## src/rtl/time_set_ctrl_pkg.sv

```systemverilog
// Shared types, limits and BCD helpers for the clock time-setting controller.
// Edit values are kept as two-digit BCD pairs so capture and increment stay per-field.
package time_set_ctrl_pkg;

  typedef enum logic [1:0] {
    RUN     = 2'd0,
    SET_HR  = 2'd1,
    SET_MIN = 2'd2
  } state_t;

  localparam logic [6:0] HR_MAX       = 7'd23;
  localparam logic [3:0] MIN_TENS_MAX = 4'd5;
  localparam logic [3:0] DIGIT_MAX    = 4'd9;

  localparam logic [5:0] MASK_HR  = 6'b110000;
  localparam logic [5:0] MASK_MIN = 6'b001100;

  typedef struct packed {
    logic [3:0] d1;
    logic [3:0] d0;
  } bcd2_t;

  // Any malformed hour pair collapses to 00 so editing always starts from legal BCD.
  function automatic bcd2_t hr_sanitize(input bcd2_t v);
    logic [6:0] h;
    h = 7'(v.d1) * 7'd10 + 7'(v.d0);
    if (v.d1 > DIGIT_MAX || v.d0 > DIGIT_MAX || h > HR_MAX)
      return '0;
    return v;
  endfunction

  function automatic bcd2_t min_sanitize(input bcd2_t v);
    if (v.d1 > MIN_TENS_MAX || v.d0 > DIGIT_MAX)
      return '0;
    return v;
  endfunction

  function automatic bcd2_t hr_inc(input bcd2_t v);
    bcd2_t r;
    r = v;
    if (v.d1 == 4'd2 && v.d0 == 4'd3) begin
      r = '0;
    end else if (v.d0 == DIGIT_MAX) begin
      r.d1 = v.d1 + 4'd1;
      r.d0 = 4'd0;
    end else begin
      r.d0 = v.d0 + 4'd1;
    end
    return r;
  endfunction

  function automatic bcd2_t min_inc(input bcd2_t v);
    bcd2_t r;
    r = v;
    if (v.d0 == DIGIT_MAX) begin
      r.d0 = 4'd0;
      r.d1 = (v.d1 == MIN_TENS_MAX) ? 4'd0 : v.d1 + 4'd1;
    end else begin
      r.d0 = v.d0 + 4'd1;
    end
    return r;
  endfunction

endpackage

```

## src/rtl/time_set_ctrl_btn_debounce.sv

```systemverilog
// Button conditioner: 2-flop synchroniser, tick-sampled debounce counter and
// a one-cycle press pulse on each accepted 0->1 level change.
module btn_debounce #(
  parameter int DB_CNT = 4
) (
  input  logic clk,
  input  logic rst,
  input  logic btn,
  input  logic tick,
  output logic press
);

  localparam int CW = $clog2(DB_CNT + 1);

  logic [1:0]    sync_reg;
  logic [CW-1:0] cnt_reg;
  logic          level_reg;
  logic          press_reg;

  always_ff @(posedge clk or posedge rst) begin
    if (rst) begin
      sync_reg  <= '0;
      cnt_reg   <= '0;
      level_reg <= 1'b0;
      press_reg <= 1'b0;
    end else begin
      sync_reg  <= {sync_reg[0], btn};
      press_reg <= 1'b0;
      if (tick) begin
        // A sample equal to the accepted level restarts the run of differing samples.
        if (sync_reg[1] == level_reg) begin
          cnt_reg <= '0;
        end else if (cnt_reg == CW'(DB_CNT - 1)) begin
          level_reg <= sync_reg[1];
          cnt_reg   <= '0;
          press_reg <= sync_reg[1];
        end else begin
          cnt_reg <= cnt_reg + 1'b1;
        end
      end
    end
  end

  assign press = press_reg;

endmodule

```

## src/rtl/time_set_ctrl.sv

```systemverilog
// MODE/INC driven run / set-hours / set-minutes controller for the six-digit clock:
// run enable, one-shot parallel load of the edited time and a blink mask for the edited field.
module time_set_ctrl
  import time_set_ctrl_pkg::*;
#(
  parameter int DB_EXP    = 15,
  parameter int DB_CNT    = 4,
  parameter int BLINK_EXP = 23
) (
  input  logic       clk,
  input  logic       rst,
  input  logic       btn_mode,
  input  logic       btn_inc,
  input  logic [3:0] cur_hr1,
  input  logic [3:0] cur_hr0,
  input  logic [3:0] cur_min1,
  input  logic [3:0] cur_min0,
  output logic       ena,
  output logic       load,
  output logic [3:0] ld_hr1,
  output logic [3:0] ld_hr0,
  output logic [3:0] ld_min1,
  output logic [3:0] ld_min0,
  output logic [5:0] blink_mask
);

  localparam int DW = (DB_EXP > BLINK_EXP) ? DB_EXP : BLINK_EXP;

  logic [DW-1:0] div_reg;
  logic          tick;
  logic          blink_phase;
  logic [1:0]    raw_btn;
  logic [1:0]    press;
  logic          mode_press;
  logic          inc_press;

  state_t     state_reg, state_next;
  bcd2_t      eh_reg, eh_next, em_reg, em_next;
  bcd2_t      ldh_reg, ldh_next, ldm_reg, ldm_next;
  logic       ena_reg, ena_next, load_reg, load_next;
  logic [5:0] mask_reg, mask_next;

  always_ff @(posedge clk or posedge rst) begin
    if (rst) div_reg <= '0;
    else     div_reg <= div_reg + 1'b1;
  end

  assign tick        = &div_reg[DB_EXP-1:0];
  assign blink_phase = div_reg[BLINK_EXP-1];
  assign raw_btn     = {btn_inc, btn_mode};

  for (genvar gi = 0; gi < 2; gi++) begin : g_btn
    btn_debounce #(.DB_CNT(DB_CNT)) u_db (
      .clk   (clk),
      .rst   (rst),
      .btn   (raw_btn[gi]),
      .tick  (tick),
      .press (press[gi])
    );
  end

  assign mode_press = press[0];
  assign inc_press  = press[1];

  always_ff @(posedge clk or posedge rst) begin
    if (rst) state_reg <= RUN;
    else     state_reg <= state_next;
  end

  always_comb begin
    state_next = state_reg;
    case (state_reg)
      RUN:     if (mode_press) state_next = SET_HR;
      SET_HR:  if (mode_press) state_next = SET_MIN;
      SET_MIN: if (mode_press) state_next = RUN;
      default: state_next = RUN;
    endcase
  end

  always_comb begin
    eh_next   = eh_reg;
    em_next   = em_reg;
    ldh_next  = ldh_reg;
    ldm_next  = ldm_reg;
    // The load cycle itself keeps ena low; run resumes one cycle later.
    ena_next  = (state_reg == RUN) && (state_next == RUN);
    load_next = 1'b0;
    mask_next = 6'b000000;
    if (state_reg == RUN && mode_press) begin
      eh_next = hr_sanitize({cur_hr1, cur_hr0});
      em_next = min_sanitize({cur_min1, cur_min0});
    end else if (state_reg == SET_MIN && mode_press) begin
      ldh_next  = eh_reg;
      ldm_next  = em_reg;
      load_next = 1'b1;
    end else if (inc_press && !mode_press) begin
      if (state_reg == SET_HR)  eh_next = hr_inc(eh_reg);
      if (state_reg == SET_MIN) em_next = min_inc(em_reg);
    end
    if (blink_phase) begin
      if (state_next == SET_HR)  mask_next = MASK_HR;
      if (state_next == SET_MIN) mask_next = MASK_MIN;
    end
  end

  always_ff @(posedge clk or posedge rst) begin
    if (rst) begin
      eh_reg   <= '0;
      em_reg   <= '0;
      ldh_reg  <= '0;
      ldm_reg  <= '0;
      ena_reg  <= 1'b1;
      load_reg <= 1'b0;
      mask_reg <= '0;
    end else begin
      eh_reg   <= eh_next;
      em_reg   <= em_next;
      ldh_reg  <= ldh_next;
      ldm_reg  <= ldm_next;
      ena_reg  <= ena_next;
      load_reg <= load_next;
      mask_reg <= mask_next;
    end
  end

  assign ena        = ena_reg;
  assign load       = load_reg;
  assign ld_hr1     = ldh_reg.d1;
  assign ld_hr0     = ldh_reg.d0;
  assign ld_min1    = ldm_reg.d1;
  assign ld_min0    = ldm_reg.d0;
  assign blink_mask = mask_reg;

endmodule

```

## config.mk

```make
export PLATFORM = ihp-sg13g2
export DESIGN_NAME = time_set_ctrl
export DESIGN_NICKNAME = d
export VERILOG_FILES = /design/src/rtl/time_set_ctrl_pkg.sv /design/src/rtl/time_set_ctrl_btn_debounce.sv /design/src/rtl/time_set_ctrl.sv
export SDC_FILE = /design/constraint.sdc
export NUM_CORES = 1
export LEC_CHECK = 0
export ABC_AREA = 1
export BUFFER_PORTS_ARGS = -buffer_cell sg13g2_buf_1
export CAP_MARGIN = 30
export CORE_AREA = 20 20 137 140
export CTS_CLUSTER_DIAMETER = 200
export DETAILED_ROUTE_END_ITERATION = 6
export DIE_AREA = 0 0 157 160
export HOLD_SLACK_MARGIN = 0.05
export PLACE_DENSITY_LB_ADDON = 0.2
export SETUP_SLACK_MARGIN = 0.2
export SKIP_LAST_GASP = 1
export SYNTH_ARGS = -nofsm -noshare
export SYNTH_HDL_FRONTEND = slang
export SYNTH_SLANG_ARGS = --single-unit
```

## constraint.sdc

```tcl
create_clock -name clk -period 2.3 [get_ports clk]
set_input_delay 0.115 -clock clk [delete_from_list [all_inputs] [get_ports clk]]
set_output_delay 0.115 -clock clk [all_outputs]
set_load 0.02 [all_outputs]
```

=== Word-level counts from Yosys, hierarchy flattened ===
Cells that the tools add are included.

* Add/subtract/negate cells: 8
* $mul: 1
* Divide/modulo/power cells: 0
* $lt $le $gt $ge: 5
* Equality and inequality tests: 14
* Shifts and indexed selects: 0
* Multiplexer cells: 41
* Bitwise logic cells: 3
* Reductions and logical operators: 24

{| class="wikitable"
|+ Operators by type and width
! kind !! count
|-
| 8-bit two-way mux || 13
|-
| 17-bit AND reduction || 2
|-
| 23-bit by 1-bit adder with 23-bit output (second input constant) || 1
|-
| 4-bit two-way mux || 5
|-
| 6-bit two-way mux || 3
|-
| 4-bit by 1-bit adder with 4-bit output (second input constant) || 4
|-
| 15-bit AND reduction || 1
|-
| 4-bit > comparator (second input constant) || 3
|-
| 1-bit two-way mux || 12
|-
| 3-bit two-way mux || 4
|-
| 4-bit by 2-bit == test with 1-bit output (second input constant) || 2
|-
| 4-bit == test (second input constant) || 2
|-
| 4-bit AND reduction || 2
|-
| 2-bit nonzero test || 4
|-
| 7-bit by 4-bit adder with 7-bit output || 1
|-
| 7-bit by 5-bit > comparator with 1-bit output (second input constant) || 1
|-
| 3-bit by 1-bit adder with 3-bit output (second input constant) || 2
|-
| 3-bit by 2-bit == test with 1-bit output (second input constant) || 2
|-
| 4-bit by 3-bit multiplier with 6-bit output (second input constant) || 1
|-
| 2-bit two-way mux || 3
|-
| 2-bit case mux with 3 select lines || 1
|-
| 3-bit AND reduction || 2
|-
| 1-bit logical AND || 5
|-
| 2-bit by 1-bit == test with 1-bit output (second input constant) || 2
|-
| 11 further kinds || 18
|}

* Bits in registers: 79
* Bits in latches: 0
* RAM bits: 0
* ROM bits: 0
* Word-level logic and storage cells: 117
* Memories kept: 0

=== Depth between registers and ports, before layout ===
Gate-level depths: netlist (run 1).

* Depth after elaboration: 8
* Depth in mapped cells: 11
* Depth with buffers taken out: 10

=== Cells and area by module ===
A second synthesis (run 1) with hierarchy kept.

* Cells, all modules: 345
* Area total of the unflattened synthesis: 6007.0 um2

{| class="wikitable"
|+ Modules (own cells, without submodules)
! module !! instances !! cells an instance !! area an instance (um2) !! sequential area each (um2)
|-
| time_set_ctrl || 1 || 289 || 4983.7 || 2988.3
|-
| btn_debounce || 2 || 28 || 511.7 || 342.9
|}

=== Worst setup path after synthesis (run 1) ===
Ideal clock, no wire load.

* Path kind: register to register
* Start point: register div_reg[0]
* End point: register g_btn[0].u_db.level_reg
* Setup time: 0.133 ns
* Arrival time: 1.460 ns
* Data required time: 2.167 ns
* Path slack: 0.708 ns
* Cell stages (with the launch flop): 9
* Path buffers: 0
* Period minus slack after synthesis: 1.592 ns
* Cells stage by stage: dfrbpq_1 nand3_1 nor3_2 nand4_1 nor3_2 nand4_1 nor2_2 nand4_1 o21ai_1

* Cells in the longest elaborated chain, start to end: 1

{| class="wikitable"
|+ Ends and longest elaborated chain
! item !! line !! text
|-
| from (decl) || time_set_ctrl.sv:29 || <nowiki>logic [DW-1:0] div_reg;</nowiki>
|-
| from (signal assigned) || time_set_ctrl.sv:45 || <nowiki>else div_reg <= div_reg + 1'b1;</nowiki>
|-
| 17-bit AND reduction (no line) || -- ||
|-
| to (signal assigned) || time_set_ctrl_btn_debounce.sv:34 || <nowiki>level_reg <= sync_reg[1];</nowiki>
|-
| to (decl) || time_set_ctrl_btn_debounce.sv:17 || <nowiki>logic level_reg;</nowiki>
|}

No other way between the ends.
A chain may end at the register's enable or synchronous reset.

=== Final worst setup path (run 1) ===
* Start point: register div_reg[2]
* End point: register g_btn[0].u_db.level_reg

Same word-level chain as after synthesis.

==> reports/qor.csv, run 1 <==
metric;value;unit
Core Rows;31;
Area contributors post-synth;dfrbpq_1, nand2_1, inv_1, a21oi_1, o21ai_1;
setup TNS;0;ns
max-fanout violation count;1;
DP HPWL;6980;um
grt peak-use layer;Metal2;
Pint;2.29;mW
PwrDens;376;mW/mm^2
Starting DRT DRC Count;99;
Largest register FFs;23;
CTS Buffer Depth;2;
Die H;160;um
yosys warns;1;
startpoint types;register;
Clk pwr share;32.6;%
PortBufs;41;
Metal4 global-route usage;0.0179;%
Slew Viols, Final;0;
final hold violation count;0;
register area share after synthesis;61.1;%
fmax;0.543;GHz
n_diodes;0;
Seq cells post-synth;75;
failing checks;max-fanout violations;
final period utilization;80.1;%
Pre-Repair DR Iteration Count;4;
Final ANT Viol Nets;0;
Crit. End Element;register;
Root Buffer;buf_4;
Die Area;0.0251;sq mm
Clock Skew;0.00417;ns
Crit-path slowest cell;nand4_1;
DR vias/cell;5.71;
reg2reg setup slack;0.46;ns
Metal3 usage;9.07;%
Die Wd;157;um
total number of clock tree sinks;75;
GRT Overall Usage;5.34;%
clock latency at the later pin of the worst-skew pair;0.33;ns
worst r2r src;div_reg[2];
routing usage on Metal2;12.6;%
share of cells above drive strength 1;5.24;%
maxcap violations;0;
average wire per standard cell;21.0;um
antenna violations before repair;0;
status;complete, but fails checks;
CP Class;reg2reg;
# IOs;44;
Mapped Area;0.00601;sq mm
Most common cell on crit path;nand4_1;
first-pass GRT wire length;15200;um
Sw Ratio;13.7;%
max_slew headroom;79.4;%
CTS H-tree lvls;4;
Overall Power;2.65;mW
cell family with most CP delay;simple AND/OR/NAND/NOR gates;
Min-Delay Startpoint;cur_hr1[3];
total CTS buffers;17;
top cell type by total area after synthesis;dfrbpq_1;
Synth top area share;61.1;%
total core area;0.0137;sq mm
Peak supply drop;11400;uV
CTS tree;built;
CP Max Fanout;8;
commonest non-fill, non-tap cell in the layout;dfrbpq_1;
Hold Path Class;in2reg;
synth unique cells;23;
Min-Delay Path Depth;4;
effective utilization at floorplan;44.0;%
RSZ-0062 raised after global routing;false;
cells after synthesis;351;
Fillers;764;
synthesis-to-finish area growth;17.3;%
clk slew on worst S/H paths;0.03;ns
crit path DAT;2.04;ns
Routed Wire Length;9210;um
reg-to-reg endpoint;g_btn[0].u_db.level_reg;
# setup viols final;0;
Flop pwr share;65.4;%
minimum clock period;1.84;ns
syn_area_per_cell;17.1;sq um
Vias;2506;
worst path bufs/invs;0;
Psw;0.364;mW
Register-to-Register Path Depth;8;
Comb power frac;1.9;%
nets;456;
Remaining Overflow, GRT;0;
crit-path max cell delay;0.30;ns
largest net degree at the start of global routing;17;
Routability Congestion;0.467;
Worst Max-Slew Pin Slew;0.517;ns
CP Cell Sequence;nand3_1 -> nor3_2 -> nand4_1 -> nor3_2 -> nand4_1 -> nor2_2 -> nand4_1 -> o21ai_1;
Critical Path RT;2.49;ns
Critical Path Stages;8;
drt drc;0;
via count of the first global-routing pass;2624;
most frequent cells in the layout;dfrbpq_1, inv_1, buf_1;
static leakage;452;nW
# Taps;0;
Min-Delay Endpoint;eh_reg[5];
## cell type report
type / count / area (sq um) / area share [%]
flip-flops and latches: 75 / 3670 / 52.1
multi-input cells: 211 / 1970 / 27.9
repair buffers: 74 / 677 / 9.60
clock buffers: 17 / 392 / 5.56
inverters: 55 / 299 / 4.25
clock inverters: 5 / 27.2 / 0.386
tie cells: 2 / 14.5 / 0.206
## stage by stage
stage / hold WS [ns] / area, sq um / cells / worst slack, ns / utilization [%]
after floorplan: 0.147 / 6020 / 352 / 0.673 / -
after global placement: 0.186 / 6390 / 402 / 0.514 / 46.7
after detailed placement: 0.186 / 6390 / 402 / 0.440 / 46.7
after CTS: 0.0805 / 7050 / 439 / 0.452 / 51.6
after global routing: 0.103 / 7050 / 439 / 0.214 / 51.6
final: 0.101 / 7050 / 439 / 0.459 / 51.6
## per-layer routing
metal	vias up	routed length, um
Metal5	-	0
Metal4	0	83
Metal3	22	4180
Metal2	1100	4940
Metal1	1384	-
## how the worst max path moves through the flow
stage	slack, ns	to	start
finish	0.46	g_btn[0].u_db.level_reg	div_reg[2]
global route	0.21	g_btn[1].u_db.press	div_reg[0]
CTS	0.45	g_btn[0].u_db.level_reg	div_reg[0]
detailed placement	0.44	g_btn[0].u_db.level_reg	div_reg[2]
global placement	0.51	g_btn[1].u_db.level_reg	div_reg[0]
floorplan	0.67	blink_mask[3]	rst
## tightest hold or removal path, delay by kind of cell
kind                   cells  cell delay (ns)
and+or+nand+nor            2             0.16
AOI/OAI and AO/OA          1             0.06
buffers and inverters      1             0.05
## cell families (layout without fill, tap and decap cells)
family,count (synthesis),in the layout,share of synthesized area [%]
mux,1,1,0.302
compound gates,67,67,10.6
other cells,1,2,0.121
simple gates,126,126,17.7
flops,75,75,61.1
xor+xnor,17,17,4.10
buf+inv,64,151,6.07
## timing repair
item | 4_1_cts | 5_1_grt
setup buffers | 0 | 0
hold buffers | 15 | 0
hold endpoints to repair | 15 | 0
gates resized for setup | 0 | 0
## synthesized netlist by cell type (all sizes together)
cell type,count
a21oi,27
nor4,4
and2,2
buf,9
a21o,2
tielo,1
nor3,17
a22oi,12
nand3b,1
xnor2,10
inv,55
nand3,11
xor2,7
nand4,10
and3,1
mux2,1
o21ai,26
nand2,56
nor2b,5
dfrbpq,75
nor2,19
## power by group through the flow
stage / Clock (mW) / Sequential (mW) / Combinational [mW]
6_report: 0.866 / 1.74 / 0.0511
3_5_place_dp: 0 / 1.75 / 0.0365
4_1_cts: 0.892 / 1.73 / 0.0520
2_1_floorplan: 0 / 1.76 / 0.0179
3_3_place_gp: 0 / 1.75 / 0.0354
5_1_grt: 0.947 / 1.73 / 0.0570
Note: power is estimated with default switching activity, not from simulation.
==> inputs of run 2 (changes only) <==
- clock period: 2.3 -> 1.75 ns (I/O delays scaled with it)
==> run 2 against run 1 <==
The flow still finishes with violations (max-fanout violations). Die area stayed put. Critical path depth increased by 9. Design area is 6.8% higher. Sequential share of layout area fell by 3.3 points. Maximum frequency grew 16%. Clock-buffer cell count grew 10. Via count up 6.7%. First-iteration DRC count grew 11%. Final cell count grew 11%. Power grew 35%. Largest cell class unchanged.
==> reports/qor.csv, run 2 (synthesis results as in run 1) <==
metric;value;unit;change
nets;494;;+8.3%
crit path DAT;1.80;ns;-0.24 ns
clk slew on worst S/H paths;0.03;ns;about the same
Comb power frac;2.0;%;about the same
first-pass GRT wire length;16300;um;+6.9%
Peak supply drop;8300;uV;-27%
Root Buffer;buf_4;;
max-fanout violation count;1;;unchanged
Sw Ratio;14.1;%;+0.40 points
average wire per standard cell;20.8;um;-0.78%
Pint;3.07;mW;+34%
Hold WS;0.109;ns;+0.00811 ns
dpl cells;413;;+2.7%
Largest register FFs;23;;unchanged
post-route cell area;0.00753;sq mm;+6.8%
commonest non-fill, non-tap cell in the layout;buf_1;;
clock latency at the later pin of the worst-skew pair;0.33;ns;about the same
PortBufs;41;;unchanged
Fillers;757;;-0.92%
share of cells above drive strength 1;9.65;%;+4.4 points
crit-path max cell delay;0.20;ns;-0.10 ns
DP HPWL;7150;um;+2.4%
CTS tree;built;;
final core occ;55.1;%;+3.5 points
Routed Wire Length;10100;um;+10%
DR vias/cell;5.49;;-3.8%
Crit-path slowest cell;dfrbpq_2;;
Starting DRT DRC Count;110;;+11%
synthesis-to-finish area growth;25.3;%;
most frequent cells in the layout;buf_1, dfrbpq_1, inv_1;;
failing checks;max-fanout violations;;
Critical Path RT;1.96;ns;-0.53 ns
Register-to-Register Path Depth;17;;+9
final period utilization;90.9;%;+11 points
post-route insts no fill;487;;+11%
Worst Max-Slew Pin Slew;0.313;ns;-0.203 ns
static leakage;423;nW;-6.5%
RSZ-0062 raised after global routing;true;;
Pre-Repair DR Iteration Count;5;;+1
drt drc;0;;unchanged
Worst Setup SP;div_reg[0];;
Critical Path Stages;17;;+9
Remaining Overflow, GRT;0;;unchanged
max_slew headroom;87.5;%;+8.1 points
CTS Buffer Depth;2;;unchanged
CP Max Fanout;4;;-4
Final ANT Viol Nets;0;;unchanged
Most common cell on crit path;buf_1;;
maxcap violations;0;;unchanged
Routability Congestion;0.460;;-1.5%
Psw;0.505;mW;+39%
worst path bufs/invs;13;;+13
Overall Power;3.58;mW;+35%
effective utilization at floorplan;44.0;%;unchanged
Min-Delay Startpoint;cur_hr1[3];;
# IOs;44;;unchanged
CP Class;reg2reg;;
Vias;2674;;+6.7%
Cell Area, Placed;0.00647;sq mm;+1.3%
Core Rows;31;;unchanged
cell family with most CP delay;buffers and inverters;;
CP Cell Sequence;nand2_2 -> nor3_2 -> nand4_1 -> buf_1 -> buf_1 -> buf_1 -> buf_1 -> buf_1 -> buf_1 -> buf_1 -> buf_1 -> buf_2 -> buf_1 -> buf_1 -> buf_2 -> buf_8 -> xnor2_1;;
startpoint types;register;;
PwrDens;475;mW/mm^2;+26%
GRT Overall Usage;5.64;%;+0.30 points
status;complete, but fails checks;;
total CTS buffers;17;;unchanged
Slew Viols, Final;0;;unchanged
# setup viols final;0;;unchanged
Die H;160;um;unchanged
Clk pwr share;34.3;%;+1.7 points
# Taps;0;;unchanged
via count of the first global-routing pass;2757;;+5.1%
fmax;0.629;GHz;+16%
setup TNS;0;ns;unchanged
total core area;0.0137;sq mm;unchanged
largest net degree at the start of global routing;17;;unchanged
Die Wd;157;um;unchanged
Die Area;0.0251;sq mm;unchanged
n_diodes;0;;unchanged
Clock Skew;0.00744;ns;+0.00327 ns
Final Worst Setup Slack;0.160;ns;-0.299 ns
Flop pwr share;63.8;%;-1.6 points
final hold violation count;0;;unchanged
minimum clock period;1.59;ns;-0.251 ns
total number of clock tree sinks;75;;unchanged
worst r2r src;div_reg[0];;
antenna violations before repair;0;;unchanged
Min-Delay Path Depth;5;;+1
CTS H-tree lvls;4;;unchanged
Crit. End Element;register;;
Setup WS pre-CTS;0.00996;ns;-0.430 ns
Hold Path Class;in2reg;;
run 2: cell types whose count changed in the layout (fill, tap and decap cells not counted), moves of 2 or more:
cell,before,now
a21oi_1,27,25
inv_1,60,58
nor3_2,3,10
buf_8,16,18
dfrbpq_2,0,3
buf_2,2,7
inv_2,0,2
dfrbpq_1,75,72
buf_1,57,97
a21oi_2,0,2
nor3_1,14,7
run 2: power groups by stage:
| stage | Clock [mW] | Sequential (mW) | Combinational [mW] |
|---|---|---|---|
| 6_report | 1.23 | 2.28 | 0.0704 |
| 5_1_grt | 1.32 | 2.28 | 0.0779 |
| 4_1_cts | 1.25 | 2.28 | 0.0701 |
| 3_5_place_dp | 0 | 2.30 | 0.0483 |
| 3_3_place_gp | 0 | 2.30 | 0.0479 |
| 2_1_floorplan | 0 | 2.31 | 0.0236 |
run 2: worst register-to-register path, stage by stage (launching register included):
cell	delay (ns)
dfrbpq_2	0.20
nand2_2	0.06
nor3_2	0.11
nand4_1	0.12
buf_1	0.10
buf_1	0.06
buf_1	0.06
buf_1	0.06
buf_1	0.06
buf_1	0.06
buf_1	0.06
buf_1	0.07
buf_2	0.08
buf_1	0.06
buf_1	0.07
buf_2	0.08
buf_8	0.07
xnor2_1	0.08
run 2: worst paths after layout:
check,endpoint,slack [ns]
setup / recovery,div_reg[7],0.16
hold / removal,eh_reg[5],0.11
setup reg to reg,div_reg[7],0.16
hold reg to reg,g_btn[0].u_db.sync_reg[1],0.19
max in group asynchronous,g_btn[1].u_db.cnt_reg[2],0.83
min in group asynchronous,div_reg[8],0.41
run 2: layout make-up:
cell class                      instances  area [sq um]  area share, %
Sequential cell                        75          3680           48.9
Multi-Input combinational cell        211          2040           27.1
Timing Repair Buffer                  112          1000           13.3
Clock buffer                           27           464           6.17
Inverter                               55           303           4.02
Clock inverter                          5          27.2          0.361
Tie cell                                2          14.5          0.193
run 2: timing repair:
| action | 4_1_cts | 5_1_grt |
|---|---|---|
| hold buffers | 16 | 0 |
| pin swaps | 4 | 12 |
| endpoints found under the hold margin | 19 | 0 |
| gates resized for setup | 3 | 17 |
| setup endpoints to repair | 16 | 21 |
| setup buffers | 18 | 8 |
run 2: layer usage:
layer   global-route usage [%]  wire (um)
Metal5                       0          0
Metal4                       0        136
Metal3                    9.01       4470
Metal2                    14.0       5530
==> inputs of run 3 (changes only) <==
- REMOVE_ABC_BUFFERS: default -> 1
==> run 3 against run 2 <==
Combinational power fell by 0.9%. Clock-buffer cell count is 10 lower. Clock power fell by 7%. Critical path type unchanged. The flow still finishes with violations (max-fanout violations). Global-route usage barely moved.
==> reports/qor.csv, run 3 (synthesis results as in run 1) <==
metric;value;unit;change
antenna violations before repair;0;;unchanged
CP Class;reg2reg;;
CP Max Fanout;4;;unchanged
# Taps;0;;unchanged
Sw Ratio;13.9;%;-0.27 points
commonest non-fill, non-tap cell in the layout;buf_1;;
Root Buffer;buf_4;;
CTS H-tree lvls;4;;unchanged
minimum clock period;1.56;ns;-0.0256 ns
Die Wd;157;um;unchanged
final core occ;54.0;%;-1.1 points
Peak supply drop;10200;uV;+23%
crit path DAT;1.77;ns;-0.03 ns
Clk pwr share;32.7;%;-1.6 points
PwrDens;473;mW/mm^2;-0.50%
total CTS buffers;17;;unchanged
status;complete, but fails checks;;
GRT Overall Usage;5.63;%;-0.0080 points
# setup viols final;0;;unchanged
Pre-Repair DR Iteration Count;4;;-1
Core Rows;31;;unchanged
Slew Viols, Final;0;;unchanged
Overall Power;3.49;mW;-2.4%
Die H;160;um;unchanged
Routability Congestion;0.477;;+3.7%
RSZ-0062 raised after global routing;true;;
Remaining Overflow, GRT;0;;unchanged
Comb power frac;2.0;%;about the same
setup TNS;0;ns;unchanged
DR vias/cell;5.55;;+1.1%
max-fanout violation count;1;;unchanged
Routed Wire Length;9930;um;-2.1%
first-pass GRT wire length;16000;um;-1.6%
Largest register FFs;23;;unchanged
Flop pwr share;65.3;%;+1.5 points
largest net degree at the start of global routing;17;;unchanged
CTS Buffer Depth;2;;unchanged
final period utilization;89.4;%;-1.5 points
n_diodes;0;;unchanged
effective utilization at floorplan;44.0;%;unchanged
Final ANT Viol Nets;0;;unchanged
Fillers;782;;+3.3%
failing checks;max-fanout violations;;
synthesis-to-finish area growth;22.8;%;
Hold Path Class;in2async;;
# IOs;44;;unchanged
via count of the first global-routing pass;2713;;-1.6%
total number of clock tree sinks;75;;unchanged
drt drc;0;;unchanged
fmax;0.639;GHz;+1.6%
Clock Skew;0.00699;ns;-0.000448 ns
Critical Path RT;1.96;ns;about the same
share of cells above drive strength 1;8.47;%;-1.2 points
most frequent cells in the layout;buf_1, dfrbpq_1, inv_1;;
average wire per standard cell;21.0;um;+1.1%
PortBufs;41;;unchanged
startpoint types;register;;
max_slew headroom;88.3;%;+0.84 points
Crit. End Element;register;;
clock latency at the later pin of the worst-skew pair;0.33;ns;about the same
static leakage;426;nW;+0.81%
clk slew on worst S/H paths;0.03;ns;about the same
final hold violation count;0;;unchanged
nets;489;;-1.0%
maxcap violations;0;;unchanged
Pint;3.01;mW;-2.1%
Vias;2620;;-2.0%
CTS tree;built;;
Starting DRT DRC Count;59;;-46%
DP HPWL;7160;um;+0.24%
total core area;0.0137;sq mm;unchanged
Psw;0.484;mW;-4.3%
Worst Max-Slew Pin Slew;0.292;ns;-0.0210 ns
Die Area;0.0251;sq mm;unchanged
run 3: worst paths after layout:
| kind | slack, ns | startpoint | depth (start not counted) | end |
|---|---|---|---|---|
| max | 0.19 | div_reg[0] | 15 | div_reg[8] |
| min in group clk | 0.11 | cur_min1[3] | 6 | em_reg[4] |
| min reg2reg | 0.20 | g_btn[1].u_db.sync_reg[0] | 0 | g_btn[1].u_db.sync_reg[1] |
| min | 0.08 | rst | 2 | ld_hr0[2] |
| max in group asynchronous | 1.15 | rst | 4 | ld_min1[2] |
| max reg2reg | 0.19 | div_reg[0] | 15 | div_reg[8] |
run 3: per-stage QoR:
| step | setup slack [ns] | cells | hold WS (ns) | instance area, sq um |
|---|---|---|---|---|
| after global routing | 0.0935 | 472 | 0.0903 | 7390 |
| after detailed placement | 0.110 | 414 | 0.171 | 6470 |
| after global placement | 0.155 | 414 | 0.173 | 6470 |
| after CTS | 0.201 | 467 | 0.0800 | 7260 |
| after floorplan | 0.0932 | 343 | 0.120 | 5950 |
| final | 0.185 | 472 | 0.0774 | 7390 |
run 3: repair_timing:
| item | in CTS | in global routing |
|---|---|---|
| cloned | 0 | 0 |
| pin swaps | 3 | 5 |
| endpoints found under the setup margin | 16 | 23 |
| hold buffers | 15 | 0 |
| hold endpoints to repair | 15 | 0 |
| gates resized for setup | 2 | 20 |
| setup buffers | 16 | 5 |
run 3: final cells by class:
type	instances	area, sq um	area share, %
flip-flops and latches	75	3680	49.8
inverters	55	314	4.25
tie cells	2	14.5	0.197
multi-input cells	211	2020	27.4
clock inverters	5	27.2	0.368
clock buffers	17	392	5.31
repair buffers	107	936	12.7
run 3: metal layers:
| metal | wire (um) | track usage (%) | share of wire (%) | up-vias |
|---|---|---|---|---|
| Metal5 | 0 | 0 | 0 | - |
| Metal1 | - | - | - | 1454 |
| Metal2 | 5670 | 14.4 | 57 | 1134 |
| Metal4 | 148 | 0 | 1.5 | 0 |
| Metal3 | 4110 | 8.72 | 41 | 32 |
run 3: power by group through the flow:
stage / clock (mW) / sequential, mW / combinational [mW]
2_1_floorplan: 0 / 2.31 / 0.0226
5_1_grt: 1.25 / 2.28 / 0.0769
3_3_place_gp: 0 / 2.30 / 0.0494
3_5_place_dp: 0 / 2.30 / 0.0489
4_1_cts: 1.17 / 2.28 / 0.0695
6_report: 1.14 / 2.28 / 0.0698
run 3: critical path, stage by stage (launching register included):
cell and delay, ns:
dfrbpq_2 0.20, nand3_1 0.13, nor3_2 0.11, nand4_1 0.17, buf_1 0.11, buf_1 0.07, buf_1 0.07, buf_1 0.06
buf_1 0.07, buf_1 0.07, buf_1 0.06, buf_1 0.06, buf_1 0.06, buf_1 0.06, buf_1 0.07, xnor2_1 0.08
